This run uses the ASAP7 PDK with modified .lib files. The gates' delay, capacitance and power values were changed, so the results differ from those of the original ASAP7. The other PDK files (.lef, .gds, wire RC) are unchanged.

### config.mk
export PLATFORM = asap7
export DESIGN_NAME = shift_add_multiplier_n
export DESIGN_NICKNAME = d
export VERILOG_FILES = /design/src/rtl/mult_pkg.sv /design/src/rtl/shift_add_multiplier_n_add_sub_ext.sv /design/src/rtl/shift_add_multiplier_n.sv
export SDC_FILE = /design/constraint.sdc
export NUM_CORES = 1
export LEC_CHECK = 0
export BC_NLDM_LIB_FILES = /design/modified/asap7sc7p5t_AO_RVT_FF_nldm_211120.lib /design/modified/asap7sc7p5t_INVBUF_RVT_FF_nldm_220122.lib /design/modified/asap7sc7p5t_OA_RVT_FF_nldm_211120.lib /design/modified/asap7sc7p5t_SIMPLE_RVT_FF_nldm_211120.lib /design/modified/asap7sc7p5t_SEQ_RVT_FF_nldm_220123.lib
export CORE_ASPECT_RATIO = 0.8
export CORE_MARGIN = 2
export CORE_UTILIZATION = 65
export CORNER = BC
export CTS_CLUSTER_SIZE = 30
export DETAILED_ROUTE_END_ITERATION = 16
export DONT_BUFFER_PORTS = 1
export PLACE_DENSITY = 0.84
export SYNTH_ARGS = -nofsm -noshare
export SYNTH_HDL_FRONTEND = slang
export SYNTH_HIERARCHICAL = 1
export SYNTH_MINIMUM_KEEP_SIZE = 0
export SYNTH_SLANG_ARGS = --single-unit
### constraint.sdc
# times in ps, capacitances in fF
create_clock -name Clk -period 890 [get_ports Clk]
set_input_delay 0 -clock Clk [delete_from_list [all_inputs] [get_ports Clk]]
set_output_delay 0 -clock Clk [all_outputs]
set_load 0.5 [all_outputs]
### src/rtl/mult_pkg.sv
// Shared types and constants for the sequential signed shift/add multiplier.
package mult_pkg;

  typedef enum logic [2:0] {
    IDLE  = 3'd0,
    ADD   = 3'd1,
    SUB   = 3'd2,
    SHIFT = 3'd3,
    FIN   = 3'd4
  } state_t;

  localparam int MIN_WIDTH = 2;

endpackage

### src/rtl/shift_add_multiplier_n_add_sub_ext.sv
// WIDTH+1-bit adder/subtractor on sign-extended operands; the extra bit
// keeps the last-step subtraction of the most negative multiplicand exact.
module add_sub_ext #(
  parameter int WIDTH = 8
) (
  input  logic [WIDTH-1:0] a,
  input  logic [WIDTH-1:0] b,
  input  logic             sub,
  output logic [WIDTH:0]   sum
);

  logic [WIDTH:0] a_ext;
  logic [WIDTH:0] b_ext;

  assign a_ext = {a[WIDTH-1], a};
  assign b_ext = sub ? ~{b[WIDTH-1], b} : {b[WIDTH-1], b};
  assign sum   = a_ext + b_ext + {{WIDTH{1'b0}}, sub};

endmodule

### src/rtl/shift_add_multiplier_n.sv
// Signed WIDTH x WIDTH sequential multiplier: product lands in {Aval, Bval},
// with Busy while iterating and a one-cycle Done pulse in FIN.
//
// state | meaning
// IDLE  | wait for Run edge; ClearA_LoadB loads B from S
// ADD   | A += S for a set multiplier bit
// SUB   | A -= S for the set sign bit of the multiplier
// SHIFT | arithmetic shift of {X,A,B}, advance bit counter
// FIN   | product valid, Done pulse
module shift_add_multiplier_n
  import mult_pkg::*;
#(
  parameter int WIDTH = 8
) (
  input  logic             Clk,
  input  logic             Reset,
  input  logic             Run,
  input  logic             ClearA_LoadB,
  input  logic [WIDTH-1:0] S,
  output logic [WIDTH-1:0] Aval,
  output logic [WIDTH-1:0] Bval,
  output logic             X,
  output logic             Busy,
  output logic             Done
);

  localparam int CW = (WIDTH > 1) ? $clog2(WIDTH) : 1;
  localparam logic [CW-1:0] CNT_LAST = CW'(WIDTH - 1);
  localparam logic [CW-1:0] CNT_ONE  = CW'(1);

  state_t         state;
  logic [CW-1:0]  cnt;
  logic           run_q;
  logic [WIDTH-1:0] a_q;
  logic [WIDTH-1:0] b_q;
  logic           x_q;
  logic [WIDTH:0] sum;
  logic           start;

  assign start = Run & ~run_q;

  add_sub_ext #(.WIDTH(WIDTH)) u_add_sub (
    .a   (a_q),
    .b   (S),
    .sub (state == SUB),
    .sum (sum)
  );

  always_ff @(posedge Clk or posedge Reset) begin
    if (Reset) begin
      state <= IDLE;
      cnt   <= '0;
      run_q <= 1'b0;
      a_q   <= '0;
      b_q   <= '0;
      x_q   <= 1'b0;
      Busy  <= 1'b0;
      Done  <= 1'b0;
    end else begin
      run_q <= Run;
      case (state)
        IDLE: begin
          // Load has priority; a coincident Run edge is dropped.
          if (ClearA_LoadB) begin
            a_q <= '0;
            x_q <= 1'b0;
            b_q <= S;
          end else if (start) begin
            a_q   <= '0;
            x_q   <= 1'b0;
            cnt   <= '0;
            Busy  <= 1'b1;
            state <= b_q[0] ? ADD : SHIFT;
          end
        end
        ADD, SUB: begin
          {x_q, a_q} <= sum;
          state      <= SHIFT;
        end
        SHIFT: begin
          {x_q, a_q, b_q} <= {x_q, x_q, a_q, b_q[WIDTH-1:1]};
          if (cnt == CNT_LAST) begin
            state <= FIN;
            Busy  <= 1'b0;
            Done  <= 1'b1;
          end else begin
            cnt <= cnt + CNT_ONE;
            // b_q[1] becomes the next multiplier bit after this shift.
            if (b_q[1])
              state <= ((cnt + CNT_ONE) == CNT_LAST) ? SUB : ADD;
            else
              state <= SHIFT;
          end
        end
        FIN: begin
          Done  <= 1'b0;
          state <= IDLE;
        end
        default: state <= IDLE;
      endcase
    end
  end

  assign Aval = a_q;
  assign Bval = b_q;
  assign X    = x_q;

endmodule

### asap7_excerpts/config.mk
# Excerpt of asap7/config.mk
# A value set with ?= is a default, which the design's own settings replace.
export DONT_USE_CELLS          = *x1p*_ASAP7* *xp*_ASAP7*
export DONT_USE_CELLS          += SDF* ICG*
export IO_PLACER_H             ?= M4
export IO_PLACER_V             ?= M5
export MIN_ROUTING_LAYER       ?= M2
export MIN_CLK_ROUTING_LAYER   ?= M4
export MAX_ROUTING_LAYER       ?= M7
### asap7_excerpts/tech.lef
# Excerpt of asap7/lef/asap7_tech_1x_201209.lef
LAYER M2
  TYPE ROUTING ;
  DIRECTION HORIZONTAL ;
  WIDTH 0.018 ;
  PITCH 0.045 0.036 ;
END M2
LAYER M3
  TYPE ROUTING ;
  DIRECTION VERTICAL ;
  PITCH 0.036 ;
  WIDTH 0.018 ;
END M3
LAYER M4
  TYPE ROUTING ;
  DIRECTION HORIZONTAL ;
  PITCH 0.048 ;
  WIDTH 0.024 ;
END M4
LAYER M5
  TYPE ROUTING ;
  DIRECTION VERTICAL ;
  PITCH 0.048 ;
  WIDTH 0.024 ;
END M5
LAYER M6
  TYPE ROUTING ;
  DIRECTION HORIZONTAL ;
  PITCH 0.064 ;
  WIDTH 0.032 ;
END M6
LAYER M7
  TYPE ROUTING ;
  DIRECTION VERTICAL ;
  PITCH 0.064 ;
  WIDTH 0.032 ;
  TYPE ROUTING ;
  DIRECTION VERTICAL ;
END M7
# Excerpt of asap7/lef/asap7sc7p5t_28_R_1x_220121a.lef
SITE asap7sc7p5t
  CLASS CORE ;
  SIZE 0.054 BY 0.270 ;
END asap7sc7p5t
### asap7_excerpts/setRC.tcl
# Excerpt of asap7/setRC.tcl
# kohm/um and fF/um, for estimates until the routed wires are extracted.
set_layer_rc -layer M2 -resistance 4.62311E-02 -capacitance 1.84542E-01
set_layer_rc -layer M3 -resistance 3.63251E-02 -capacitance 1.53955E-01
set_layer_rc -layer M4 -resistance 2.03083E-02 -capacitance 1.89434E-01
set_layer_rc -layer M5 -resistance 1.93005E-02 -capacitance 1.71593E-01
set_layer_rc -layer M6 -resistance 1.18619E-02 -capacitance 1.76146E-01
set_layer_rc -layer M7 -resistance 1.25311E-02 -capacitance 1.47030E-01
set_wire_rc -signal -resistance 3.23151E-02 -capacitance 1.73323E-01
set_wire_rc -clock -resistance 5.13971E-02 -capacitance 1.44549E-01
### asap7_excerpts/modified/cells.lib
/* Modified .lib (not the original ASAP7 values) */
/* An excerpt, not the whole library; the values are the modified ones that the flow read. It holds,
   for a selection of cell families, the type with the most total area after synthesis (run 1). It
   also covers part of the worst setup path after layout (run 1). Some of that path's arcs have
   their delay table, with only the index points near the path's slews and loads. Where several
   tables fit an arc's edges, the slowest sets its delay; tables that set no delay on this path are
   left out. The other tables are samples, cut to their first index points. All files have the units
   and conditions of the first. Everything else is left out. */
/* /design/modified/asap7sc7p5t_AO_RVT_FF_nldm_211120.lib (modified) */
library (asap7sc7p5t_AO_RVT_FF_nldm_211120) {
  delay_model : table_lookup;
  capacitive_load_unit (1,ff);
  leakage_power_unit : "1pW";
  time_unit : "1ps";
  voltage_unit : "1V";
  input_threshold_pct_fall : 50;
  input_threshold_pct_rise : 50;
  nom_voltage : 0.77;
  output_threshold_pct_fall : 50;
  output_threshold_pct_rise : 50;
  slew_lower_threshold_pct_fall : 10;
  slew_lower_threshold_pct_rise : 10;
  slew_upper_threshold_pct_fall : 90;
  slew_upper_threshold_pct_rise : 90;
  lu_table_template (delay_template_7x7_x1) {
    variable_1 : input_net_transition;
    variable_2 : total_output_net_capacitance;
  }
  cell (AO21x1_ASAP7_75t_R) {
    area : 0.08748;
    leakage_power () {
      value : 52.4897;
    }
    pin (Y) {
      direction : output;
      function : "(A1 * A2) + (B)";
    }
    pin (A1) {
      direction : input;
      capacitance : 0.626208;
      rise_capacitance : 0.626208;
      fall_capacitance : 0.617713;
    }
    pin (A2) {
      direction : input;
      capacitance : 0.640515;
      rise_capacitance : 0.640515;
      fall_capacitance : 0.640341;
    }
    pin (B) {
      direction : input;
      capacitance : 0.640808;
      rise_capacitance : 0.633086;
      fall_capacitance : 0.640808;
    }
  }
  cell (AO221x1_ASAP7_75t_R) {
    area : 0.1458;
    pin (Y) {
      direction : output;
      function : "(A1 * A2) + (B1 * B2) + (C)";
      timing () {
        related_pin : "C";
        timing_sense : positive_unate;
        timing_type : combinational;
        when : "(A1 * !A2 * B1 * !B2)";
        cell_fall (delay_template_7x7_x1) {
          index_1 ("10, 20, 40");
          index_2 ("0.72, 1.44");
          values ( \
            "30.5023, 34.0558", \
            "33.6252, 37.1686", \
            "38.9291, 42.5457" \
          );
        }
      }
    }
    pin (A1) {
      direction : input;
      capacitance : 0.529642;
      rise_capacitance : 0.522049;
      fall_capacitance : 0.529642;
    }
    pin (A2) {
      direction : input;
      capacitance : 0.495114;
      rise_capacitance : 0.492242;
      fall_capacitance : 0.495114;
    }
    pin (B1) {
      direction : input;
      capacitance : 0.576139;
      rise_capacitance : 0.576125;
      fall_capacitance : 0.576139;
    }
    pin (B2) {
      direction : input;
      capacitance : 0.542962;
      rise_capacitance : 0.542962;
      fall_capacitance : 0.537836;
    }
    pin (C) {
      direction : input;
      capacitance : 0.539756;
      rise_capacitance : 0.531955;
      fall_capacitance : 0.539756;
    }
  }
}
/* /design/modified/asap7sc7p5t_INVBUF_RVT_FF_nldm_220122.lib (modified) */
library (asap7sc7p5t_INVBUF_RVT_FF_nldm_211120) {
  lu_table_template (delay_template_7x7_x1) {
    variable_1 : input_net_transition;
    variable_2 : total_output_net_capacitance;
  }
  power_lut_template (power_template_7x7_x1) {
    variable_1 : input_transition_time;
    variable_2 : total_output_net_capacitance;
  }
  cell (BUFx6f_ASAP7_75t_R) {
    area : 0.1458;
    leakage_power () {
      value : 263.539;
    }
    pin (Y) {
      direction : output;
      function : "A";
      timing () {
        related_pin : "A";
        timing_sense : positive_unate;
        timing_type : combinational;
        cell_rise (delay_template_7x7_x1) {
          index_1 ("5, 10, 20");
          index_2 ("2.88, 5.76");
          values ( \
            "14.1981, 16.3554", \
            "16.1991, 18.3455", \
            "19.4188, 21.5901" \
          );
        }
      }
    }
    pin (A) {
      direction : input;
      capacitance : 1.54647;
      rise_capacitance : 1.54647;
      fall_capacitance : 1.54236;
    }
  }
  cell (INVx1_ASAP7_75t_R) {
    area : 0.04374;
    leakage_power () {
      value : 35.2255;
    }
    pin (Y) {
      direction : output;
      function : "!A";
      timing () {
        related_pin : "A";
        timing_sense : negative_unate;
        timing_type : combinational;
        cell_fall (delay_template_7x7_x1) {
          index_1 ("40, 80");
          index_2 ("0.72, 1.44");
          values ( \
            "9.63155, 13.4072", \
            "11.9543, 17.0207" \
          );
        }
      }
      internal_power () {
        related_pin : "A";
        rise_power (power_template_7x7_x1) {
          index_1 ("5, 10, 20");
          index_2 ("0.72, 1.44, 2.88");
          values ( \
            "0.126452, 0.130234, 0.133337", \
            "0.121752, 0.124028, 0.126332", \
            "0.123394, 0.124283, 0.125025" \
          );
        }
      }
    }
    pin (A) {
      direction : input;
      capacitance : 0.861482;
      rise_capacitance : 0.861434;
      fall_capacitance : 0.861482;
    }
  }
}
/* /design/modified/asap7sc7p5t_OA_RVT_FF_nldm_211120.lib (modified) */
library (asap7sc7p5t_OA_RVT_FF_nldm_211120) {
  lu_table_template (delay_template_7x7_x1) {
    variable_1 : input_net_transition;
    variable_2 : total_output_net_capacitance;
  }
  power_lut_template (power_template_7x7_x1) {
    variable_1 : input_transition_time;
    variable_2 : total_output_net_capacitance;
  }
  cell (OA211x2_ASAP7_75t_R) {
    area : 0.11664;
    leakage_power () {
      value : 108.771;
    }
    pin (Y) {
      direction : output;
      function : "(A1 * B * C) + (A2 * B * C)";
      timing () {
        related_pin : "B";
        timing_sense : positive_unate;
        timing_type : combinational;
        when : "(A1 * A2 * C)";
        cell_fall (delay_template_7x7_x1) {
          index_1 ("5, 10, 20, 40");
          index_2 ("1.44, 2.88");
          values ( \
            "31.1965, 34.7088", \
            "33.1285, 36.6367", \
            "36.9443, 40.4575", \
            "45.4356, 48.9094" \
          );
        }
      }
      internal_power () {
        related_pin : "C";
        when : "(!A1 * A2 * B)";
        rise_power (power_template_7x7_x1) {
          index_1 ("5, 10, 20");
          index_2 ("1.44, 2.88, 5.76");
          values ( \
            "0.203172, 0.208483, 0.216658", \
            "0.201288, 0.206419, 0.214665", \
            "0.198949, 0.203284, 0.205813" \
          );
        }
      }
    }
    pin (A1) {
      direction : input;
      capacitance : 0.530343;
      rise_capacitance : 0.525906;
      fall_capacitance : 0.530343;
    }
    pin (A2) {
      direction : input;
      capacitance : 0.559011;
      rise_capacitance : 0.558666;
      fall_capacitance : 0.559011;
    }
    pin (B) {
      direction : input;
      capacitance : 0.428277;
      rise_capacitance : 0.428277;
      fall_capacitance : 0.421685;
    }
    pin (C) {
      direction : input;
      capacitance : 0.438316;
      rise_capacitance : 0.438316;
      fall_capacitance : 0.430359;
    }
  }
}
/* /design/modified/asap7sc7p5t_SIMPLE_RVT_FF_nldm_211120.lib (modified) */
library (asap7sc7p5t_SIMPLE_RVT_FF_nldm_250407) {
  lu_table_template (delay_template_7x7) {
    variable_1 : input_net_transition;
    variable_2 : total_output_net_capacitance;
  }
  cell (AND2x2_ASAP7_75t_R) {
    area : 0.08748;
    cell_leakage_power : 84.9922;
    leakage_power () {
      value : 84.9922;
    }
    pin (Y) {
      direction : output;
      function : "(A * B)";
    }
    pin (A) {
      direction : input;
      capacitance : 0.554216;
      rise_capacitance : 0.554216;
      fall_capacitance : 0.543151;
    }
    pin (B) {
      direction : input;
      capacitance : 0.565471;
      rise_capacitance : 0.564616;
      fall_capacitance : 0.565471;
    }
  }
  cell (AND3x1_ASAP7_75t_R) {
    area : 0.08748;
    pin (Y) {
      direction : output;
      function : "(A * B * C)";
      timing () {
        related_pin : "C";
        timing_sense : positive_unate;
        timing_type : combinational;
        cell_rise (delay_template_7x7) {
          index_1 ("160, 320");
          index_2 ("11.52, 23.04");
          values ( \
            "66.2225, 100.517", \
            "72.9287, 107.49" \
          );
        }
      }
    }
    pin (A) {
      direction : input;
      capacitance : 0.640256;
      rise_capacitance : 0.639374;
      fall_capacitance : 0.640256;
    }
    pin (B) {
      direction : input;
      capacitance : 0.600198;
      rise_capacitance : 0.600198;
      fall_capacitance : 0.58925;
    }
    pin (C) {
      direction : input;
      capacitance : 0.632509;
      rise_capacitance : 0.632509;
      fall_capacitance : 0.620808;
    }
  }
  cell (FAx1_ASAP7_75t_R) {
    area : 0.20412;
    cell_leakage_power : 126.524;
    leakage_power () {
      value : 126.524;
    }
    pin (CON) {
      direction : output;
      function : "(!A * !B) + (!A * !CI) + (!B * !CI)";
      timing () {
        related_pin : "B";
        timing_sense : negative_unate;
        timing_type : combinational;
        when : "(!A * CI)";
        cell_rise (delay_template_7x7) {
          index_1 ("20, 40, 80");
          index_2 ("0.72, 1.44");
          values ( \
            "30.4385, 36.5876", \
            "38.7038, 45.9701", \
            "50.0767, 59.4421" \
          );
        }
      }
    }
    pin (SN) {
      direction : output;
      function : "(A * B * !CI) + (A * !B * CI) + (!A * B * CI) + (!A * !B * !CI)";
    }
    pin (A) {
      direction : input;
      capacitance : 2.34977;
      rise_capacitance : 2.34977;
      fall_capacitance : 2.34761;
    }
    pin (B) {
      direction : input;
      capacitance : 2.57828;
      rise_capacitance : 2.57452;
      fall_capacitance : 2.57828;
    }
    pin (CI) {
      direction : input;
      capacitance : 1.89898;
      rise_capacitance : 1.8964;
      fall_capacitance : 1.89898;
    }
  }
  cell (NAND2x1_ASAP7_75t_R) {
    area : 0.08748;
    cell_leakage_power : 59.8787;
    leakage_power () {
      value : 59.8787;
    }
    pin (Y) {
      direction : output;
      function : "(!A) + (!B)";
      timing () {
        related_pin : "B";
        timing_sense : negative_unate;
        timing_type : combinational;
        cell_rise (delay_template_7x7) {
          index_1 ("5, 10, 20, 40");
          index_2 ("1.44, 2.88, 5.76");
          values ( \
            "10.0576, 14.8554, 24.1547", \
            "11.9988, 16.8071, 26.1717", \
            "15.5364, 20.8904, 30.2723", \
            "20.5579, 27.5867, 38.5827" \
          );
        }
      }
    }
    pin (A) {
      direction : input;
      capacitance : 1.0574;
      rise_capacitance : 1.0574;
      fall_capacitance : 1.0244;
    }
    pin (B) {
      direction : input;
      capacitance : 1.05894;
      rise_capacitance : 1.05736;
      fall_capacitance : 1.05894;
    }
  }
  cell (NOR2x1_ASAP7_75t_R) {
    area : 0.08748;
    cell_leakage_power : 32.5698;
    leakage_power () {
      value : 32.5698;
    }
    pin (Y) {
      direction : output;
      function : "(!A * !B)";
      timing () {
        related_pin : "A";
        timing_sense : negative_unate;
        timing_type : combinational;
        cell_rise (delay_template_7x7) {
          index_1 ("5, 10, 20");
          index_2 ("0.72, 1.44, 2.88");
          values ( \
            "7.55087, 9.65316, 13.765", \
            "8.90717, 11.0766, 15.2089", \
            "10.6545, 13.241, 17.8328" \
          );
        }
      }
    }
    pin (A) {
      direction : input;
      capacitance : 1.23107;
      rise_capacitance : 1.18961;
      fall_capacitance : 1.23107;
    }
    pin (B) {
      direction : input;
      capacitance : 1.24773;
      rise_capacitance : 1.24773;
      fall_capacitance : 1.24552;
    }
  }
  cell (OR4x1_ASAP7_75t_R) {
    area : 0.10206;
    cell_leakage_power : 49.1689;
    leakage_power () {
      value : 49.1689;
    }
    pin (Y) {
      direction : output;
      function : "(A) + (B) + (C) + (D)";
      timing () {
        related_pin : "A";
        timing_sense : positive_unate;
        timing_type : combinational;
        cell_fall (delay_template_7x7) {
          index_1 ("5, 10, 20");
          index_2 ("1.44, 2.88");
          values ( \
            "33.1758, 39.5334", \
            "34.5977, 40.9409", \
            "38.2301, 44.5669" \
          );
        }
      }
    }
    pin (A) {
      direction : input;
      capacitance : 0.722623;
      rise_capacitance : 0.722623;
      fall_capacitance : 0.720918;
    }
    pin (B) {
      direction : input;
      capacitance : 0.67501;
      rise_capacitance : 0.662358;
      fall_capacitance : 0.67501;
    }
    pin (C) {
      direction : input;
      capacitance : 0.673567;
      rise_capacitance : 0.659633;
      fall_capacitance : 0.673567;
    }
    pin (D) {
      direction : input;
      capacitance : 0.693487;
      rise_capacitance : 0.678337;
      fall_capacitance : 0.693487;
    }
  }
  cell (TIEHIx1_ASAP7_75t_R) {
    area : 0.04374;
    cell_leakage_power : 0.89944;
    leakage_power () {
      value : 0.89944;
    }
    pin (H) {
      direction : output;
      function : "1";
    }
  }
  cell (XOR2x2_ASAP7_75t_R) {
    area : 0.16038;
    cell_leakage_power : 126.176;
    leakage_power () {
      value : 126.176;
    }
    pin (Y) {
      direction : output;
      function : "(A * !B) + (!A * B)";
      timing () {
        related_pin : "A";
        timing_sense : non_unate;
        timing_type : combinational;
        cell_rise (delay_template_7x7) {
          index_1 ("80, 160");
          index_2 ("1.44, 2.88, 5.76");
          values ( \
            "45.895, 49.1432, 54.6768", \
            "56.3219, 59.5743, 65.1291" \
          );
        }
      }
    }
    pin (A) {
      direction : input;
      capacitance : 0.955993;
      rise_capacitance : 0.88197;
      fall_capacitance : 0.955993;
    }
    pin (B) {
      direction : input;
      capacitance : 1.03847;
      rise_capacitance : 1.03847;
      fall_capacitance : 1.03219;
    }
  }
}
/* /design/modified/asap7sc7p5t_SEQ_RVT_FF_nldm_220123.lib (modified) */
library (asap7sc7p5t_SEQ_RVT_FF_nldm_220123) {
  lu_table_template (delay_template_7x7) {
    variable_1 : input_net_transition;
    variable_2 : total_output_net_capacitance;
  }
  power_lut_template (passive_power_template_7x1) {
    variable_1 : input_transition_time;
  }
  cell (DFFASRHQNx1_ASAP7_75t_R) {
    area : 0.37908;
    leakage_power () {
      value : 183.044;
    }
    pin (QN) {
      direction : output;
      function : "IQN";
      timing () {
        related_pin : "CLK";
        timing_sense : non_unate;
        timing_type : rising_edge;
        cell_rise (delay_template_7x7) {
          index_1 ("20, 40");
          index_2 ("11.52, 23.04");
          values ( \
            "129.646, 181.56", \
            "136.273, 188.219" \
          );
        }
      }
    }
    pin (CLK) {
      direction : input;
      capacitance : 0.508184;
      rise_capacitance : 0.508184;
      fall_capacitance : 0.507988;
      internal_power () {
        when : "(!D * !RESETN * !SETN * !QN)";
        rise_power (passive_power_template_7x1) {
          index_1 ("5, 10, 20");
          values ( \
            "0.371295, 0.365923, 0.360719" \
          );
        }
      }
    }
    pin (D) {
      direction : input;
      capacitance : 0.629663;
      rise_capacitance : 0.629663;
      fall_capacitance : 0.626716;
    }
    pin (RESETN) {
      direction : input;
      capacitance : 0.810938;
      rise_capacitance : 0.810938;
      fall_capacitance : 0.808306;
    }
    pin (SETN) {
      direction : input;
      capacitance : 1.1761;
      rise_capacitance : 1.17373;
      fall_capacitance : 1.1761;
    }
    ff (IQN,IQNN) {
      clear : "!SETN";
      clocked_on : "CLK";
      next_state : "!D";
      preset : "!RESETN";
    }
  }
}
# results with the modified .lib
# Word-level counts from Yosys, hierarchy flattened
# Cells that the tools add are included.
[op_classes] reduce_logical=13 n_addsub=3 bitwise=3 eq_ne=12 muxes=26
[ops] cell="2-to-1 mux 8 bit" count=3
[ops] cell="case mux 8 bit (3 select lines)" count=1
[ops] cell="2-to-1 mux 3 bit" count=6
[ops] cell="case mux 8 bit (2 select lines)" count=1
[ops] cell="inequality test 2 bit (second input constant)" count=5
[ops] cell="AND reduction 2 bit" count=5
[ops] cell="adder 9 x 1 -> 9 bit" count=1
[ops] cell="adder 9 bit" count=1
[ops] cell="equality test 3 bit (second input constant)" count=3
[ops] cell="2-to-1 mux 9 bit" count=1
[ops] cell="inverter 9 bit" count=1
[ops] cell="case mux 3 bit (3 select lines)" count=1
[ops] cell="AND reduction 4 bit" count=2
[ops] cell="equality test 3 x 2 -> 1 bit (second input constant)" count=2
[ops] cell="2-to-1 mux 1 bit" count=6
[ops] cell="2-to-1 mux 2 bit" count=3
[ops] cell="case mux 1 bit (2 select lines)" count=3
[ops] cell="case mux 3 bit (2 select lines)" count=1
[ops] cell="nonzero test 2 bit" count=3
[ops] cell="adder 3 x 1 -> 3 bit (second input constant)" count=1
[ops] cell="equality test 3 x 1 -> 1 bit (second input constant)" count=1
[ops] cell="logical NOT 3 bit" count=1
[ops] cell="inequality test 3 bit (second input constant)" count=1
[ops] cell="nonzero test 3 bit" count=1
[ops] cell="3 further kinds" count=3
[word_totals] regBits=26 out_inout_bits=19 elab_cells=65

# Depth between registers and ports, before layout
# Gate-level depths: netlist (run 1).
[depth] word_depth=6 depth_mapped=16 mapped_depth_nobuf=14

# By module
# Netlist (run 1), hierarchy kept.
[by_module_without_submodules] mod="shift_add_multiplier_n" cells_each=148 n_inst=1 area_each_um2=21.170
[by_module_without_submodules] mod="add_sub_ext" cells_each=73 n_inst=1 area_each_um2=8.486

# Least setup slack after synthesis (run 1)
# Ideal clock, no wire load.
[synth_timing] kind="reg-to-reg" start="register state[0]" end="register a_q[6], in the netlist Aval[6]" synth_period_minus_slack_ps=491.2 path_slack_ps=398.8 path_stages_with_launch=14 path_buffers=3 arrival_time_ps=466.1 required_ps=864.9 cell_sequence="DFFASRHQNx1 BUFx12f AND3x1 BUFx6f BUFx3 XOR2x2 FAx1 NAND2x1 MAJx2 AO22x1 OA211x2 XNOR2x2 AO221x1 OA21x2"
[synth_between] elab_chain_len=5 word_cells_on_any_way=12 cone_classes="add/sub: 2; eq/ne: 4; mux: 2; reduce/logical: 4"
[synth_rtl] element="from (decl)" line_no="shift_add_multiplier_n.sv:31" rtl="state_t state;"
[synth_rtl] element="from (signal assigned)" line_no="shift_add_multiplier_n.sv:73" rtl="state <= b_q[0] ? ADD : SHIFT;"
[synth_rtl] element="from (signal assigned)" line_no="shift_add_multiplier_n.sv:90" rtl="state <= ((cnt + CNT_ONE) == CNT_LAST) ? SUB : ADD;"
[synth_rtl] element="equality test 3 x 2 -> 1 bit *" line_no="shift_add_multiplier_n.sv:45" rtl=".sub (state == SUB),"
[synth_rtl] element="2-to-1 mux 9 bit" line_no="shift_add_multiplier_n_add_sub_ext.sv:16" rtl="assign b_ext = sub ? ~{b[WIDTH-1], b} : {b[WIDTH-1], b};"
[synth_rtl] element="adder 9 bit" line_no="shift_add_multiplier_n_add_sub_ext.sv:17" rtl="assign sum = a_ext + b_ext + {{WIDTH{1'b0}}, sub};"
[synth_rtl] element="adder 9 x 1 -> 9 bit *" line_no="shift_add_multiplier_n_add_sub_ext.sv:17"
[synth_rtl] element="via sum[6]" line_no="shift_add_multiplier_n.sv:37" rtl="logic [WIDTH:0] sum;"
[synth_rtl] element="case mux 8 bit (3 select lines) *" line_no="shift_add_multiplier_n.sv:61" rtl="case (state)"
[synth_rtl] element="to (signal assigned)" line_no="shift_add_multiplier_n.sv:77" rtl="{x_q, a_q} <= sum;"
[synth_rtl] element="to (signal assigned)" line_no="shift_add_multiplier_n.sv:81" rtl="{x_q, a_q, b_q} <= {x_q, x_q, a_q, b_q[WIDTH-1:1]};"
[synth_rtl] element="to (decl)" line_no="shift_add_multiplier_n.sv:34" rtl="logic [WIDTH-1:0] a_q;"
# The timed path passes the listed nets; every way through them passes the cells marked *.
# A chain may end at the register's enable or synchronous reset.

# Worst setup path after layout (run 1)
[layout_timing] start="register state[2]" end="register x_q, in the netlist X"
[layout_between] elab_chain_len=5 word_cells_on_any_way=11 cone_classes="add/sub: 2; eq/ne: 3; mux: 2; reduce/logical: 4"
[layout_rtl] element="equality test 3 x 2 -> 1 bit *" line_no="shift_add_multiplier_n.sv:45"
[layout_rtl] element="2-to-1 mux 9 bit" line_no="shift_add_multiplier_n_add_sub_ext.sv:16"
[layout_rtl] element="adder 9 bit" line_no="shift_add_multiplier_n_add_sub_ext.sv:17"
[layout_rtl] element="adder 9 x 1 -> 9 bit *" line_no="shift_add_multiplier_n_add_sub_ext.sv:17"
[layout_rtl] element="via sum[8]" line_no="shift_add_multiplier_n.sv:37"
[layout_rtl] element="case mux 1 bit (2 select lines) *" line_no="shift_add_multiplier_n.sv:61"
[layout_rtl] element="to (signal assigned)" line_no="shift_add_multiplier_n.sv:77"
[layout_rtl] element="to (signal assigned)" line_no="shift_add_multiplier_n.sv:81"
[layout_rtl] element="to (decl)" line_no="shift_add_multiplier_n.sv:36" rtl="logic x_q;"
# Marks and branches as above.

# Use of the excerpt's cells after synthesis (run 1)
[synth_cell_usage] cell_type="DFFASRHQNx1" count=26 total_area_um2=9.856
[synth_cell_usage] cell_type="OA211x2" count=18 total_area_um2=2.100
[synth_cell_usage] cell_type="INVx1" count=41 total_area_um2=1.793
[synth_cell_usage] cell_type="XOR2x2" count=11 total_area_um2=1.764
[synth_cell_usage] cell_type="AO21x1" count=18 total_area_um2=1.575
[synth_cell_usage] cell_type="AO221x1" count=10 total_area_um2=1.458
[synth_cell_usage] cell_type="NAND2x1" count=8 total_area_um2=0.700
[synth_cell_usage] cell_type="AND2x2" count=6 total_area_um2=0.525
[synth_cell_usage] cell_type="FAx1" count=2 total_area_um2=0.408
[synth_cell_usage] cell_type="NOR2x1" count=4 total_area_um2=0.350
[synth_cell_usage] cell_type="OR4x1" count=3 total_area_um2=0.306
[synth_cell_usage] cell_type="BUFx6f" count=2 total_area_um2=0.292
[synth_cell_usage] cell_type="AND3x1" count=3 total_area_um2=0.262
[synth_cell_usage] cell_type="TIEHIx1" count=1 total_area_um2=0.044
[synth_cell_usage] cell_type="other types (26)" count=68 total_area_um2=8.223
[synth_cell_usage] cell_type="all cells" count=221 total_area_um2=29.656

# Cell delays on the worst setup path of the routed design (run 1)
# Extracted parasitics: loads include the wires, and delays are computed at the effective capacitance, not at the whole load.
[layout_path_start] kind="reg-to-reg" launch_clock_arrival_ps=46.5
[layout_arcs] cell_type="DFFASRHQNx1" arc="CLK -> QN" edges="rise -> rise" input_wire_delay_ps=0.0 input_transition_ps=38.5 load_fF=17.90 arc_delay_ps=163.6
[layout_arcs] cell_type="AND3x1" arc="C -> Y" edges="rise -> rise" input_wire_delay_ps=1.6 input_transition_ps=199.1 load_fF=15.83 arc_delay_ps=79.2
[layout_arcs] cell_type="XOR2x2" arc="A -> Y" edges="rise -> rise" input_wire_delay_ps=2.0 input_transition_ps=117.1 load_fF=3.24 arc_delay_ps=54.6
[layout_arcs] cell_type="OR2x2" arc="B -> Y" edges="rise -> rise" input_wire_delay_ps=0.1 input_transition_ps=19.8 load_fF=0.56 arc_delay_ps=22.1
[layout_arcs] cell_type="OA211x2" arc="C -> Y" edges="rise -> rise" input_wire_delay_ps=0.0 input_transition_ps=9.4 load_fF=1.43 arc_delay_ps=25.4
[layout_arcs] cell_type="OAI21x1" arc="B -> Y" edges="rise -> fall" input_wire_delay_ps=0.1 input_transition_ps=13.0 load_fF=2.01 arc_delay_ps=13.7
[layout_arcs] cell_type="OA211x2" arc="B -> Y" edges="fall -> fall" input_wire_delay_ps=0.2 input_transition_ps=18.3 load_fF=0.77 arc_delay_ps=34.7
[layout_arcs] cell_type="OR4x1" arc="A -> Y" edges="fall -> fall" input_wire_delay_ps=0.1 input_transition_ps=11.7 load_fF=2.71 arc_delay_ps=40.6
[layout_arcs] cell_type="FAx1" arc="B -> CON" edges="fall -> rise" input_wire_delay_ps=0.3 input_transition_ps=27.6 load_fF=0.96 arc_delay_ps=35.7
[layout_arcs] cell_type="INVx1" arc="A -> Y" edges="rise -> fall" input_wire_delay_ps=0.1 input_transition_ps=46.6 load_fF=1.13 arc_delay_ps=12.3
[layout_arcs] cell_type="NAND2x1" arc="B -> Y" edges="fall -> rise" input_wire_delay_ps=0.1 input_transition_ps=15.7 load_fF=2.28 arc_delay_ps=16.9
[layout_arcs] cell_type="NAND2x1" arc="B -> Y" edges="rise -> fall" input_wire_delay_ps=0.2 input_transition_ps=57.1 load_fF=0.61 arc_delay_ps=11.0
[layout_arcs] cell_type="OA211x2" arc="B -> Y" edges="fall -> fall" input_wire_delay_ps=0.0 input_transition_ps=26.2 load_fF=0.64 arc_delay_ps=37.6
[layout_arcs] cell_type="AO221x1" arc="C -> Y" edges="fall -> fall" input_wire_delay_ps=0.0 input_transition_ps=14.7 load_fF=0.70 arc_delay_ps=31.8
[layout_path_end] arrival_time_ps=630.4 required_ps=939.5 path_slack_ps=309.1

# results with the modified .lib
==> flow_metrics.env, run 1 <==
export IMPL_yosysWarnings=33
export IMPL_synthToLayoutAreaGrowth_pct=12.4
export IMPL_dp_cells=280
export IMPL_clock_fmax_mhz=1720
export IMPL_rows=21
export IMPL_drive_gt1_frac=0.374
export IMPL_cp_slowest_cell="DFFASRHQNx1"
export IMPL_rsz0062_at_grt="no"
export IMPL_cellPowerDensity_nw_per_um2=12300
export IMPL_hold_class="in -> reg"
export IMPL_ys_seq_area_frac=0.332
export IMPL_cts_tree="built"
export IMPL_drc_errors=0
export IMPL_clk_insertion_delay_late_ps=48
export IMPL_vias_per_cell=7.19
export IMPL_dieWidth_um=11.6
export IMPL_synth_area_um2=29.7
export IMPL_p_leak_nw=14.9
export IMPL_path_cells="AND3x1 > XOR2x2 > OR2x2 > OA211x2 > OAI21x1 > OA211x2 > OR4x1 > FAx1 > INVx1 > NAND2x1 > NAND2x1 > OA211x2 > AO221x1"
export IMPL_io_buffers=0
export IMPL_diodes=0
export IMPL_finalSetupViolations=0
export IMPL_worstSetupPathType="reg -> reg"
export IMPL_reg2reg_depth=13
export IMPL_path_max_fanout=22
export IMPL_drtIter0Drc=89
export IMPL_finalHoldViolCount=0
export IMPL_core_area_um2=42.3
export IMPL_grt_max_degree=27
export IMPL_yosysTopAreaCell="DFFASRHQNx1"
export IMPL_critPathCaptureType="flip-flop"
export IMPL_place_gp_congestion=0.564
export IMPL_status="finished, final reports clean"
export IMPL_postSynthAreaPerCell_um2=0.134
export IMPL_ys_types=40
export IMPL_die_y_um=10.0
export IMPL_maxSlewHeadroom=0.377
export IMPL_cts_max_path_buffers=2
export IMPL_crit_top_cell="OA211x2"
export IMPL_wl_per_cell_um=1.90
export IMPL_grt_pass1_vias=1952
export IMPL_skew_ps=5.69
export IMPL_yosysTopAreaCellShare=0.332
export IMPL_drtAntennaViolNets=0
export IMPL_hold_path_depth=6
export IMPL_die_area_um2=116
export IMPL_pin_count=31
export IMPL_postSynthRegisterBits=26
export IMPL_clock_sinks=26
export IMPL_finalCriticalPeriod_ps=581
export IMPL_peakVddDrop_v=0.00367
export IMPL_fin_nets=286
export IMPL_post_cts_setup_buffers=0
export IMPL_arrival_ps=630
export IMPL_initial_utilization=0.702
export IMPL_drt_pre_antenna_iters=4
export IMPL_synthArstFlopShare=1.00
export IMPL_period_share=0.653
export IMPL_maxCapViolCount=0
export IMPL_hpwl_um=430
export IMPL_finalNonFillerCells=312
export IMPL_synth_ff_type="DFFASRHQNx1"
export IMPL_postSynthCellCount=221
export IMPL_cp_start_kind="flip-flop"
export IMPL_track_usage=0.0621
export IMPL_setup_tns_ps=0
export IMPL_yosys_top_cells_area="DFFASRHQNx1 (33%), OA211x2 (7.1%), INVx1 (6.0%), XOR2x2 (5.9%), AO21x1 (5.3%)"
export IMPL_cp_num_cells=13
export IMPL_htree_levels=1
export IMPL_crit_path_max_incr_delay_ps=164
export IMPL_numCtsBuffers=3
export IMPL_gr_total_overflow=0
export IMPL_tightest_slew_ps=199
export IMPL_crit_family="simple AND/OR/NAND/NOR gates"
export IMPL_cts_clk_slew_worst_paths_ps=39
export IMPL_worstPathRequired_ps=940
export IMPL_drv_slew=0
export IMPL_grt_pass1_wl_um=951
export IMPL_num_vias=2244
export IMPL_wirelength_um=593
export IMPL_cp_num_buf_inv=1
export IMPL_root_buffer="BUFx2"
export IMPL_fillers=207
## power breakdown
group          switching, mW  internal [mW]
clock network         0.0124        0.00521
registers             0.0292         0.0879
logic                  0.140          0.136
total                  0.181          0.229
## cells in the mapped netlist (4+ instances only)
cell type and count:
OA211x2 18, DFFASRHQNx1 26, AND2x2 6, AO221x1 10
NOR2x1 4, AO21x1 18, XOR2x2 11, OA21x2 14
NAND2x1 8, INVx1 41, XNOR2x2 8, AOI21x1 13
OAI21x1 4
## tightest hold or removal path, delay by kind of cell
kind | cells | cell delay, ps
AO/OA/AOI/OAI | 3 | 44
buffers and inverters | 3 | 35
## registers in the layout, indices dropped and copies added (netlist names)
name   cells
Aval       8
Busy       1
Bval       8
Done       1
X          1
cnt        3
run_q      1
state      3
## path summary, 6_finish.rpt
kind                            to  slack, ps  startpoint
max reg2reg                      X        309    state[2]
max in group asynchronous  Aval[3]        843       Reset
max                              X        309    state[2]
min in group asynchronous  Aval[5]          9       Reset
min                        Bval[7]          2        S[7]
min reg2reg                Bval[3]         68     Bval[3]
## layer usage
metal / vias up / track usage / wire, µm
M3: 189 / 0.124 / 281
M4: 23 / 0.0286 / 83
M1: 833 / - / -
M2: 1199 / 0.136 / 205
M5: 0 / 0.0129 / 22
M6: 0 / 0 / 0
M7: - / 0 / 0
## layout by cell type (no fill, tap or decap), types with 2 or more instances in the layout
cell type	count
XNOR2x2	8
TIEHIx1	26
OA22x2	2
OA211x2	18
AOI21x1	13
DFFASRHQNx1	26
OR2x2	2
INVx1	41
FAx1	2
OAI22x1	2
AO21x1	18
OR3x1	3
BUFx2	32
XOR2x2	11
AND3x1	3
OA21x2	14
NAND2x1	8
AND2x2	6
AO221x1	10
NOR2x1	4
OR4x1	3
OAI21x1	4
## per-stage QoR
stage	total power, mW	util	hold slack [ps]	setup slack (ps)	cell area, µm²
after detailed placement	0.389	0.734	-16.6	313	31.0
after global placement	0.387	0.734	-16.6	319	31.0
final	0.410	0.789	2.14	309	33.3
after global routing	0.426	0.789	0.0839	295	33.3
after floorplan	0.377	-	-16.9	399	30.7
after CTS	0.409	0.787	1.28	311	33.3
## layout make-up
type,count,area (µm²),share of cell area
multi-input cells,145,17.0,0.510
flip-flops and latches,26,9.86,0.296
repair buffers,29,2.11,0.0634
inverters,41,1.79,0.0538
well taps,42,1.22,0.0367
tie cells,26,1.14,0.0341
clock buffers,3,0.219,0.00656
## timing repair
item / CTS / global route
endpoints found under the hold margin: 42 / 1
resized for setup: 0 / 0
hold buffers: 28 / 1
## cells by family (layout without fill, tap and decap cells)
kind of cell	Yosys count	after routing	synth area share
other cells	1	26	0.00147
buf+inv	49	73	0.0934
flops	26	26	0.332
fa+ha+maj	3	3	0.0182
simple gates	36	36	0.116
xor+xnor	20	20	0.109
compound gates	86	86	0.330
No activity file was read; power rests on OpenSTA's default activity.
==> run 2, diff against run 1 <==
- CORE_UTILIZATION: 65 -> 63
- PLACE_DENSITY: 0.84 -> 0.81
- clock period: 890 -> 570 ps (I/O delays scaled with it)
# results with the modified .lib
==> run 2 against run 1 <==
Critical endpoint is now Aval[6]. Core utilization fell by 3.0 points. Sequential share of layout area is 0.84 points lower. Fmax up 20%. Register-to-register slack worse by 220 ps. Non-clock buffer count up 11. Die area is 2.0% higher. Setup slack lost 220 ps. Via count grew 1.4%. Final cell count grew 4.5%. Critical path depth decreased by 1. Total power rose by 60%.
==> flow_metrics.env, run 2 (synthesized netlist as in run 1, its figures left out) <==
export IMPL_maxSlewHeadroom=0.675
export IMPL_ff2ff_setup_slack_ps=84
export IMPL_clkPwrFrac=0.046
export IMPL_diodes=0
export IMPL_cp_num_buf_inv=2
export IMPL_clock_fmax_mhz=2060
export IMPL_cts_tree="built"
export IMPL_hpwl_um=445
export IMPL_setup_tns_ps=0
export IMPL_place_gp_congestion=0.545
export IMPL_synthToLayoutAreaGrowth_pct=15.7
export IMPL_vias_per_cell=6.98
export IMPL_finalNonFillerCells=326
export IMPL_die_y_um=10.1
export IMPL_path_cells="INVx1 > AND3x1 > BUFx3 > XOR2x2 > FAx1 > NAND2x1 > MAJx2 > AO22x1 > OA211x2 > XNOR2x2 > AO221x1 > OA21x2"
export IMPL_initial_utilization=0.656
export IMPL_finalSetupViolations=0
export IMPL_grt_max_degree=27
export IMPL_hold_path_depth=4
export IMPL_path_max_fanout=10
export IMPL_cp_num_cells=12
export IMPL_fin_nets=297
export IMPL_dieWidth_um=11.7
export IMPL_gr_total_overflow=0
export IMPL_htree_levels=1
export IMPL_min_from="S[7]"
export IMPL_arrival_ps=515
export IMPL_num_vias=2275
export IMPL_whs_ps=3.05
export IMPL_p_int_mw=0.366
export IMPL_drtIter0Drc=85
export IMPL_layout_common_cells="INVx1 (41), BUFx2 (39), DFFASRHQNx1 (26), TIEHIx1 (26)"
export IMPL_final_common_cell="INVx1"
export IMPL_period_share=0.852
export IMPL_p_seq_frac=0.251
export IMPL_worstSetupPathType="reg -> reg"
export IMPL_p_leak_nw=15.6
export IMPL_wl_per_cell_um=1.87
export IMPL_final_util=0.759
export IMPL_io_buffers=0
export IMPL_skew_ps=5.51
export IMPL_startpoint="state[1]"
export IMPL_core_area_um2=45.2
export IMPL_cts_clk_slew_worst_paths_ps=42
export IMPL_p_comb_frac=0.704
export IMPL_grt_pass1_vias=2108
export IMPL_wirelength_um=609
export IMPL_crit_family="compound AO/OA/AOI/OAI gates"
export IMPL_cellPowerDensity_nw_per_um2=19100
export IMPL_r2r_end="Aval[6]"
export IMPL_clk_insertion_delay_late_ps=50
export IMPL_sw_frac_of_total=0.442
export IMPL_drive_gt1_frac=0.401
export IMPL_worstPathRequired_ps=600
export IMPL_finalCriticalPeriod_ps=486
export IMPL_hold_class="in -> reg"
export IMPL_drtAntennaViolNets=0
export IMPL_cp_start_kind="flip-flop"
export IMPL_cts_resized=0
export IMPL_drc_errors=0
export IMPL_cts_max_path_buffers=2
export IMPL_crit_path_max_incr_delay_ps=85
export IMPL_critPathCaptureType="flip-flop"
export IMPL_die_area_um2=118
export IMPL_status="finished, final reports clean"
export IMPL_cp_slowest_cell="DFFASRHQNx1"
export IMPL_r2r_start="state[1]"
export IMPL_peakVddDrop_v=0.00638
export IMPL_numCtsBuffers=3
export IMPL_root_buffer="BUFx2"
export IMPL_reg2reg_depth=12
export IMPL_clock_sinks=26
export IMPL_rows=22
export IMPL_drt_pre_antenna_iters=3
export IMPL_track_usage=0.0640
export IMPL_grt_pass1_wl_um=984
export IMPL_critPathCapture="Aval[6]"
export IMPL_finalHoldViolCount=0
export IMPL_dp_cells=286
export IMPL_tightest_slew_ps=104
export IMPL_pin_count=31
export IMPL_drv_slew=0
export IMPL_net_switching_power_mw=0.290
export IMPL_rsz0062_at_grt="no"
export IMPL_maxCapViolCount=0
==> run 2: cell count changes in the layout (fill, tap and decap cells not counted), sizes merged <==
| cell | before | now |
|---|---|---|
| BUF | 32 | 43 |
| INV | 41 | 42 |
==> run 2: worst register-to-register path, delay by kind of cell, from the launching register on <==
| kind | cells | stage delay, ps |
|---|---|---|
| AOI/OAI and AO/OA | 4 | 106 |
| adders and majority gates | 2 | 96 |
| DFF | 1 | 85 |
| and+or+nand+nor | 2 | 67 |
| xor gates and xnor gates | 2 | 60 |
| buffers and inverters | 2 | 53 |
==> run 2: cell type report <==
class,instances,area [µm²]
multi-input combinational,145,17.0
tie,26,1.14
inverter,41,1.79
fill,220,10.9
sequential,26,9.86
clock inverter,1,0.0583
tap,44,1.28
clock buffer,3,0.219
timing repair buffer,40,2.97
==> run 2: power by group through the flow <==
stage / logic (mW) / registers [mW] / clock network, mW
after floorplan: 0.422 / 0.167 / 0
after global placement: 0.442 / 0.166 / 0
after detailed placement: 0.445 / 0.167 / 0
after CTS: 0.460 / 0.164 / 0.0303
after global routing: 0.482 / 0.166 / 0.0319
final: 0.462 / 0.164 / 0.0298
==> run 2: worst min path at each step <==
stage,to,slack [ps]
after floorplan,run_q,-17
after global placement,run_q,-17
after detailed placement,run_q,-17
after CTS,Bval[3],0.06
after global routing,run_q,2
final,Aval[7],3
==> run 2: layer usage <==
metal | track usage | wire (µm) | vias up | part of all wire
M6 | 0 | 0 | 0 | 0
M3 | 0.131 | 296 | 177 | 0.49
M7 | 0 | 0 | - | 0
M5 | 0.0197 | 28 | 0 | 0.046
M4 | 0.0257 | 82 | 29 | 0.13
M1 | - | - | 856 | -
M2 | 0.134 | 201 | 1213 | 0.33
==> run 2: repair_timing <==
action | CTS | global route
hold endpoints to repair | 42 | 1
setup buffers | 0 | 0
hold buffers | 35 | 1
==> run 2: stage by stage <==
stage | setup WS (ps) | instance area, µm² | total power [mW]
2_1_floorplan | 78.8 | 30.7 | 0.588
3_5_place_dp | 99.0 | 31.4 | 0.612
6_report | 84.5 | 34.3 | 0.656
3_3_place_gp | 103 | 31.4 | 0.608
5_1_grt | 68.0 | 34.3 | 0.680
4_1_cts | 86.7 | 34.2 | 0.654
